==> src/rtl/bfloat_pkg.sv <==
// Shared bfloat16 definitions for the mac1 multiply and add/sub datapaths.
package bfloat_pkg;

    typedef struct packed {
        logic       sign;
        logic [7:0] exp;
        logic [6:0] mant;
    } bf16_t;

    localparam logic [9:0]  BF_BIAS    = 10'd127;
    localparam logic [9:0]  BF_EXP_MAX = 10'd255;
    localparam logic [15:0] BF_QNAN    = 16'h7FC0;

    // Bit positions within the {nan, ovf, unf, zero} flag field
    localparam int FLAG_NAN  = 3;
    localparam int FLAG_OVF  = 2;
    localparam int FLAG_UNF  = 1;
    localparam int FLAG_ZERO = 0;

endpackage

==> src/rtl/bfloat_norm_round.sv <==
// Normalizes a 16-bit significand product and rounds it to 7 mantissa bits (RNE).
// Combinational; shared with the bfloat16 add/sub stage.
module bfloat_norm_round (
    input  logic [15:0] i_prod,
    input  logic [9:0]  i_exp,
    output logic [6:0]  o_mant,
    output logic [9:0]  o_exp
);

    logic       w_hi;
    logic       w_g;
    logic       w_r;
    logic       w_s;
    logic       w_up;
    logic [6:0] w_kept;
    logic [7:0] w_sum;
    logic [9:0] w_exp_n;

    // w_g is the LSB that survives; w_r the first dropped bit; w_s the sticky OR below it
    assign w_hi   = i_prod[15];
    assign w_kept = w_hi ? i_prod[14:8] : i_prod[13:7];
    assign w_g    = w_hi ? i_prod[8]    : i_prod[7];
    assign w_r    = w_hi ? i_prod[7]    : i_prod[6];
    assign w_s    = w_hi ? (|i_prod[6:0]) : (|i_prod[5:0]);
    assign w_up   = w_r && (w_g || w_s);

    assign w_sum   = {1'b0, w_kept} + {7'd0, w_up};
    assign w_exp_n = i_exp + {9'd0, w_hi};

    // A carry out of the mantissa leaves it at zero and bumps the exponent
    assign o_mant = w_sum[6:0];
    assign o_exp  = w_exp_n + {9'd0, w_sum[7]};

endmodule

==> src/rtl/bfloat_mul_pipe.sv <==
// Three-stage bfloat16 multiplier (unpack/multiply, normalize/round, result) with
// valid/ready on both sides. Define BFLOAT_MUL_FLAGS_EN to add the flags port.
module bfloat_mul_pipe
    import bfloat_pkg::*;
(
    input  logic        clk,
    input  logic        rst_n,
    input  logic        in_valid,
    output logic        in_ready,
    input  logic [15:0] a,
    input  logic [15:0] b,
    output logic        out_valid,
    input  logic        out_ready,
    output logic [15:0] p
`ifdef BFLOAT_MUL_FLAGS_EN
    ,
    output logic [3:0]  flags
`endif
);

    bf16_t w_a;
    bf16_t w_b;
    assign w_a = a;
    assign w_b = b;

    logic r_v1;
    logic r_v2;
    logic r_v3;
    logic w_ld1;
    logic w_ld2;
    logic w_ld3;

    // Load enables ripple back from the output so bubbles collapse in one cycle
    assign w_ld3    = r_v2 && (!r_v3 || out_ready);
    assign w_ld2    = r_v1 && (!r_v2 || w_ld3);
    assign in_ready = !r_v1 || w_ld2;
    assign w_ld1    = in_valid && in_ready;

    always_ff @(posedge clk or negedge rst_n) begin
        if (!rst_n) begin
            r_v1 <= 1'b0;
            r_v2 <= 1'b0;
            r_v3 <= 1'b0;
        end else begin
            if (w_ld1)
                r_v1 <= 1'b1;
            else if (w_ld2)
                r_v1 <= 1'b0;
            if (w_ld2)
                r_v2 <= 1'b1;
            else if (w_ld3)
                r_v2 <= 1'b0;
            if (w_ld3)
                r_v3 <= 1'b1;
            else if (out_ready)
                r_v3 <= 1'b0;
        end
    end

    logic               w_zero_a;
    logic               w_zero_b;
    logic               w_inf_a;
    logic               w_inf_b;
    logic               w_nan_a;
    logic               w_nan_b;
    logic        [15:0] w_prod;
    logic signed [9:0]  w_exp_sum;

    assign w_zero_a  = (w_a.exp == 8'd0);
    assign w_zero_b  = (w_b.exp == 8'd0);
    assign w_inf_a   = (w_a.exp == 8'hFF) && (w_a.mant == 7'd0);
    assign w_inf_b   = (w_b.exp == 8'hFF) && (w_b.mant == 7'd0);
    assign w_nan_a   = (w_a.exp == 8'hFF) && (w_a.mant != 7'd0);
    assign w_nan_b   = (w_b.exp == 8'hFF) && (w_b.mant != 7'd0);
    assign w_prod    = {8'd0, 1'b1, w_a.mant} * {8'd0, 1'b1, w_b.mant};
    assign w_exp_sum = {2'b00, w_a.exp} + {2'b00, w_b.exp} - BF_BIAS;

    logic               r1_sign;
    logic        [15:0] r1_prod;
    logic signed [9:0]  r1_exp;
    logic               r1_nan;
    logic               r1_inf;
    logic               r1_zero;

    always_ff @(posedge clk) begin
        if (w_ld1) begin
            r1_sign <= w_a.sign ^ w_b.sign;
            r1_prod <= w_prod;
            r1_exp  <= w_exp_sum;
            r1_nan  <= w_nan_a || w_nan_b || (w_inf_a && w_zero_b) || (w_zero_a && w_inf_b);
            r1_inf  <= w_inf_a || w_inf_b;
            r1_zero <= w_zero_a || w_zero_b;
        end
    end

    logic        [6:0]  w_nr_mant;
    logic signed [9:0]  w_nr_exp;
    logic               w_ovf;
    logic               w_unf;
    logic        [15:0] w_p2;

    bfloat_norm_round u_norm_round (
        .i_prod (r1_prod),
        .i_exp  (r1_exp),
        .o_mant (w_nr_mant),
        .o_exp  (w_nr_exp)
    );

    assign w_ovf = !r1_nan && !r1_inf && !r1_zero && (w_nr_exp >= $signed(BF_EXP_MAX));
    assign w_unf = !r1_nan && !r1_inf && !r1_zero && (w_nr_exp <= 10'sd0);

    always_comb begin
        w_p2 = {r1_sign, w_nr_exp[7:0], w_nr_mant};
        if (r1_nan)
            w_p2 = BF_QNAN;
        else if (r1_inf || w_ovf)
            w_p2 = {r1_sign, 8'hFF, 7'h0};
        else if (r1_zero || w_unf)
            w_p2 = {r1_sign, 15'h0};
    end

    logic [15:0] r2_p;
    logic [15:0] r_p;

    always_ff @(posedge clk) begin
        if (w_ld2)
            r2_p <= w_p2;
    end

    always_ff @(posedge clk or negedge rst_n) begin
        if (!rst_n)
            r_p <= 16'h0000;
        else if (w_ld3)
            r_p <= r2_p;
    end

    assign p         = r_p;
    assign out_valid = r_v3;

`ifdef BFLOAT_MUL_FLAGS_EN
    logic [3:0] w_flags2;
    logic [3:0] r2_flags;
    logic [3:0] r_flags;

    always_comb begin
        w_flags2            = 4'h0;
        w_flags2[FLAG_NAN]  = r1_nan;
        w_flags2[FLAG_OVF]  = w_ovf;
        w_flags2[FLAG_UNF]  = w_unf;
        w_flags2[FLAG_ZERO] = (w_p2[14:0] == 15'd0);
    end

    always_ff @(posedge clk) begin
        if (w_ld2)
            r2_flags <= w_flags2;
    end

    always_ff @(posedge clk or negedge rst_n) begin
        if (!rst_n)
            r_flags <= 4'h0;
        else if (w_ld3)
            r_flags <= r2_flags;
    end

    assign flags = r_flags;
`endif

endmodule

==> config.mk <==
export PLATFORM = ihp-sg13g2
export DESIGN_NAME = bfloat_mul_pipe
export DESIGN_NICKNAME = d
export VERILOG_FILES = /design/src/rtl/bfloat_pkg.sv /design/src/rtl/bfloat_norm_round.sv /design/src/rtl/bfloat_mul_pipe.sv
export SDC_FILE = /design/constraint.sdc
export NUM_CORES = 1
export LEC_CHECK = 0
export BUFFER_PORTS_ARGS = -buffer_cell sg13g2_buf_2
export CORE_ASPECT_RATIO = 1.75
export CORE_MARGIN = 20
export CORE_UTILIZATION = 45
export DETAILED_ROUTE_END_ITERATION = 8
export GPL_ROUTABILITY_DRIVEN = 1
export PLACE_DENSITY = 0.68
export SYNTH_ARGS = -nofsm -noshare
export SYNTH_HDL_FRONTEND = slang
export SYNTH_HIERARCHICAL = 1
export SYNTH_SLANG_ARGS = --single-unit
==> constraint.sdc <==
create_clock -name clk -period 3.4 [get_ports clk]
set_input_delay 0.34 -clock clk [delete_from_list [all_inputs] [get_ports clk]]
set_output_delay 0.34 -clock clk [all_outputs]
set_load 0.05 [all_outputs]
Word-level counts from Yosys, hierarchy flattened --
Cells that the tools add are included.
Word-level totals: register bits after elaboration 65, input port bits 36, output and inout bits 18, word-level logic and storage cells 80
Operators by class: add/sub/neg operators 5, $mul 1, magnitude comparators 2, eq/ne operators 2, mux-type cells 12, bitwise logic cells 1, reductions and logical operators 44
Operator list (count):
- $add A10 B1 Y10 | 2
- $eq A8 B8 Y1 const B | 2
- $logic_not A8 Y1 | 2
- $mul A8 B8 Y16 | 1
- $mux W15 | 1
- $logic_and A1 B1 Y1 | 14
- $logic_not A7 Y1 | 2
- $mux W7 | 2
- $reduce_bool A7 Y1 | 2
- $logic_or A1 B1 Y1 | 11
- $ge A10 B9 Y1 const B | 1
- $le A10 B1 Y1 const B | 1
- $sub A9 B7 Y10 const B | 1
- $add A8 B8 Y9 | 1
- $mux W1 | 9
- $add A7 B1 Y8 | 1
- $reduce_or A7 Y1 | 1
- $logic_not A1 Y1 | 6
- $reduce_bool A2 Y1 | 3
- $reduce_or A6 Y1 | 1
- $reduce_or A3 Y1 | 1
- $reduce_or A2 Y1 | 1
- $xor A1 B1 Y1 | 1

Longest topological paths before layout --
word-level depth 11, mapped depth 20, depth with buffers taken out 16

By module --
The synthesis kept the hierarchy.
Modules (own cells, without submodules):
- bfloat_mul_pipe | instances 1, cells an instance 838, area an instance 11070.4 µm², sequential area each 3184.3 µm²
- bfloat_norm_round | instances 1, cells an instance 76, area an instance 901.8 µm², sequential area each 0.0 µm²

Worst setup path after synthesis --
No wires, ideal clock.
path type input to register, from input port b[3], to register r1_prod[15], setup time 0.119 ns, data arrival time 2.418 ns, required time 3.281 ns, setup slack 0.863 ns, cell stages on the path 18, path buffers 3, path through buf_8 -> buf_4 -> a22oi_1 -> o21ai_1 -> buf_2 -> xnor2_1 -> xnor2_1 -> nand2_1 -> a21o_1 -> a221oi_1 -> nor3_2 -> o21ai_1 -> nand2_2 -> a21o_1 -> a221oi_1 -> or2_1 -> a21oi_1 -> a21o_1
Between the ends: longest elaborated chain between the ends 1
RTL lines:
- start, declared | line bfloat_mul_pipe.sv:11 | input logic [15:0] b,
- $mul A8 B8 Y16 | line bfloat_mul_pipe.sv:75 | assign w_prod = {8'd0, 1'b1, w_a.mant} * {8'd0, 1'b1, w_b.mant};
- end signal, assigned | line bfloat_mul_pipe.sv:88 | r1_prod <= w_prod;
- end, declared | line bfloat_mul_pipe.sv:79 | logic [15:0] r1_prod;
Every way passes these cells. A chain may end at the register's enable or synchronous reset.

Final worst setup path --
from input port a[4], to register r1_prod[15]
Between the ends: longest elaborated chain between the ends 1
RTL lines:
- start, declared | line bfloat_mul_pipe.sv:10 | input logic [15:0] a,
- $mul A8 B8 Y16 | line bfloat_mul_pipe.sv:75
Every way passes these cells.

==> impl_metrics.csv <==
group,metric,value,unit
cts,clock_path_buffers,2,
finish,finalNetCount,1072,
worst_setup_path,critPathLaunch,"a[4]",
worst_setup_path,most_frequent_cell_on_critical_path,"sg13g2_xnor2_1",
cts,cts_tree,"done",
sta,finalClockSkew,0.005643,ns
power,p_total,0.003674,W
logic_synthesis,synth_seq_area_share,26.60,%
status,violations,"max-fanout violations",
sta,finalWorstPathRequiredPeriod,2.751,ns
worst_setup_path,critical_path.reg2reg.endpoint,"r2_p[0]",
worst_setup_path,cp_data_arrival_time,2.93,ns
worst_setup_path,crit_family,"compound AO/OA/AOI/OAI gates",
sta,fin_setup_tns,0,ns
cts,cts-root-buf,"sg13g2_buf_8",
logic_synthesis,dominantRegCellSynth,"sg13g2_dfrbpq_1",
cts,cts_num_sinks,65,
worst_setup_path,ff2ff_setup_slack,1.16,ns
sta,achievable-frequency,363.5,MHz
power,max-vdd-ir-drop,4466,uV
logic_synthesis,synth_area_per_cell,13.10,um2
finish,num_antenna_cells,0,
cts,cts_inserted_buffers,17,
logic_synthesis,synth.ff_latch_count,65,
sta,finalHoldWorstSlack,0.2196,ns
cts,cts_hold_repair.buffers,0,
placement,port-buffer-count,53,
routing,vias,6421,
logic_synthesis,synthCells,914,
placement,place.detailed.hpwl,18150,um
worst_setup_path,critical-path-max-stage-delay,0.21,ns
sta,setup_viol,0,
cts,worst_skew_pair.late_latency,0.29,ns
sta,unrepaired_setup_endpoints_after_global_routing,"false",
cts,clk_pin_slew_worst_paths,0.03,ns
cts,cts.repair.resized,0,
worst_setup_path,critical_path_class,"input pin to register",
floorplanning,starting_density_of_the_core,46.03,%
routing,routedWlPerCell,21.10,um
logic_synthesis,synthesis.area,0.01197,mm2
sta,hold_viol_final,0,
grt,total_global_routing_overflow,0,
sta,setup_ws,0.6488,ns
grt,grt_antenna_before_repair,0,
worst_hold_path,hold_ep,"r_v1",
floorplanning,floorplan.die.width,163.3,um
placement,post_dp_cell_area,0.01249,mm2
worst_setup_path,crit_required,3.58,ns
grt,grt_pass1_wl,35630,um
status,run_status,"finished, violations left",
worst_setup_path,critical_path.slowest_cell,"sg13g2_xnor2_1",
routing,routed_wirelength,22140,um
floorplanning,die_area,0.04177,mm2
routing,drtAntennaViolNets,0,
routing,detailedRoute.firstPassIterationCount,5,
finish,share_of_cells_above_drive_strength_1,9.152,%
power,lkg_pwr,853.6,nW
worst_setup_path,critical_path.cell_chain,"buf_2 > buf_2 > buf_1 > a21oi_1 > a21o_1 > o21ai_1 > and3_2 > xnor2_1 > xor2_1 > xnor2_1 > xnor2_1 > xnor2_1 > or2_1 > nor3_1 > a21o_1 > a221oi_1 > or2_1 > a21oi_1 > a21o_1",
floorplanning,placement_rows,56,
worst_hold_path,worstHoldPathType,"input pin to register",
worst_setup_path,rr_startpoint,"r1_prod[15]",
floorplanning,io_pins,54,
grt,track_usage,7.181,%
sta,timing.final.crit_share,80.92,%
logic_synthesis,synthesis.yosys.warnings,4,
routing,post_drt_via_cell_ratio,6.121,
worst_setup_path,cp.buffers_inverters,3,
worst_setup_path,critical_path.endpoint_type,"register",
sta,worst_slew_margin_rel,85.42,%
routing,initialDrtViolationCount,379,
floorplanning,well_tap_count,0,
finish,finalInstanceArea,0.01332,mm2
sta,drv_fanout,1,
placement,preCtsSetupSlack,0.3649,ns
floorplanning,core,0.02601,mm2
floorplanning,fp.dieH,255.8,um
finish,filler_cell_count,1584,
power,power.density,275.9,mW/mm2
flow_run,maxCapViolations,0,
logic_synthesis,synth_cell_types,38,
worst_setup_path,worstRegToRegCells,12,
sta,worst_slew_pin_slew,0.3657,ns
worst_setup_path,critical_path.startpoint_type,"input pin",
cts,ctsHtreeMaxLevel,4,
grt,first_global_vias,6134,
worst_hold_path,hold_path_depth,2,
worst_setup_path,path_max_fanout,8,
placement,gpl.final_weighted_congestion,0.5334,
routing,drc_errors,0,
cts,post-cts-setup-buffer-count,0,
finish,area.growth.synth_to_final,11.24,%
sta,slew_viol_final,0,
grt,maximum_number_of_pins_on_one_net_before_global_route_repair,17,
worst_hold_path,hold_start,"in_valid",
## worst register-to-register path: cells and delay by family (launching register included)
| kind | cells | stage delay, ns |
|---|---|---|
| simple gates | 7 | 0.90 |
| flops | 1 | 0.25 |
| buf+inv | 1 | 0.22 |
| xor+xnor | 1 | 0.14 |
| mux | 1 | 0.23 |
| compound gates | 2 | 0.37 |
## placed cells by master, fill, tap and decap left out, drive strengths merged
master,netlist,final
and3,9,9
nor4,13,13
a221oi,19,19
nand2,146,146
xnor2,76,76
nand2b,22,22
mux4,1,1
nor2b,16,16
nor2,56,56
xor2,28,28
or4,2,2
nand4,18,18
or2,17,17
and4,6,6
o21ai,111,111
or3,4,4
nand3b,2,2
tiehi,1,46
a21o,20,20
and2,26,26
mux2,30,30
a22oi,27,27
buf,67,142
dfrbpq,65,65
nor3,27,27
inv,28,43
a21oi,58,58
nand3,19,19
## report_power, final
part / switching, W / total (W) / internal [W]
Clock: 0.000277 / 0.000994 / 0.000716
Sequential: 0.000118 / 0.00150 / 0.00138
Combinational: 0.000690 / 0.00118 / 0.000491
## area by class of cell
| type | count | area, um2 | area share [%] |
|---|---|---|---|
| Clock buffer | 17 | 749.3 | 5.626 |
| Clock inverter | 15 | 81.65 | 0.6130 |
| Inverter | 28 | 152.4 | 1.144 |
| Multi-Input combinational cell | 753 | 7806 | 58.60 |
| Sequential cell | 65 | 3184 | 23.91 |
| Tie cell | 46 | 333.8 | 2.506 |
| Timing Repair Buffer | 125 | 1012 | 7.601 |
## layer usage
| metal | GRT usage [%] | vias up | wire (um) |
|---|---|---|---|
| Metal2 | 20.03 | 2811 | 12770 |
| Metal4 | 0.5381 | 2 | 1233 |
| Metal5 | 0 | - | 1 |
| Metal3 | 9.387 | 186 | 8132 |
| Metal1 | - | 3422 | - |
## synth_stat cells, types with 2 or more instances
cell type / instances / share of area [%]
sg13g2_a21o_1: 20 / 2.1
sg13g2_a21oi_1: 56 / 4.2
sg13g2_a21oi_2: 2 / 0.24
sg13g2_a221oi_1: 19 / 2.3
sg13g2_a22oi_1: 27 / 2.4
sg13g2_and2_1: 26 / 2.0
sg13g2_and3_1: 7 / 0.74
sg13g2_and3_2: 2 / 0.21
sg13g2_and4_1: 6 / 0.73
sg13g2_buf_1: 31 / 1.9
sg13g2_buf_16: 3 / 1.1
sg13g2_buf_2: 18 / 1.4
sg13g2_buf_4: 6 / 0.73
sg13g2_buf_8: 9 / 1.8
sg13g2_dfrbpq_1: 65 / 27
sg13g2_inv_1: 28 / 1.3
sg13g2_mux2_1: 30 / 4.5
sg13g2_nand2_1: 136 / 8.2
sg13g2_nand2_2: 10 / 0.91
sg13g2_nand2b_1: 22 / 1.7
sg13g2_nand3_1: 19 / 1.4
sg13g2_nand3b_1: 2 / 0.21
sg13g2_nand4_1: 18 / 1.6
sg13g2_nor2_1: 54 / 3.3
sg13g2_nor2_2: 2 / 0.18
sg13g2_nor2b_1: 16 / 1.2
sg13g2_nor3_1: 23 / 1.7
sg13g2_nor3_2: 4 / 0.55
sg13g2_nor4_1: 12 / 1.1
sg13g2_o21ai_1: 111 / 8.4
sg13g2_or2_1: 17 / 1.3
sg13g2_or3_1: 4 / 0.42
sg13g2_or4_1: 2 / 0.24
sg13g2_xnor2_1: 76 / 9.2
sg13g2_xor2_1: 28 / 3.4
## flip-flops by register name (all words and copies together), names as in the netlist
signal / flops
r1_nan: 1
r2_p: 16
p: 16
r_v2: 1
r_v1: 1
r1_zero: 1
r1_exp: 10
r1_inf: 1
out_valid: 1
r1_prod: 16
r1_sign: 1
## through the flow
step,util (%),instances
global route,51.21,1049
floorplan,-,959
CTS,51.21,1049
global placement,48.01,1017
detailed placement,48.01,1017
finish,51.21,1049
## cell families after synthesis
group | Yosys count | synth area share (%)
and+or+nand+nor | 383 | 27.95
buffers and inverters | 95 | 8.153
AOI/OAI and AO/OA | 235 | 19.77
xor gates and xnor gates | 104 | 12.61
DFF | 65 | 26.60
other | 1 | 0.06062
muxes | 31 | 4.865
## how the worst max path moves through the flow
stage | end | slack (ns) | cells past startpoint
final | r1_prod[15] | 0.65 | 19
after global routing | r1_prod[15] | 0.36 | 18
after CTS | r1_prod[15] | 0.66 | 18
after detailed placement | r1_prod[15] | 0.36 | 18
after global placement | r1_prod[15] | 0.39 | 19
after floorplan | r1_prod[15] | 0.86 | 18
Power figures use the tool's default switching activity.
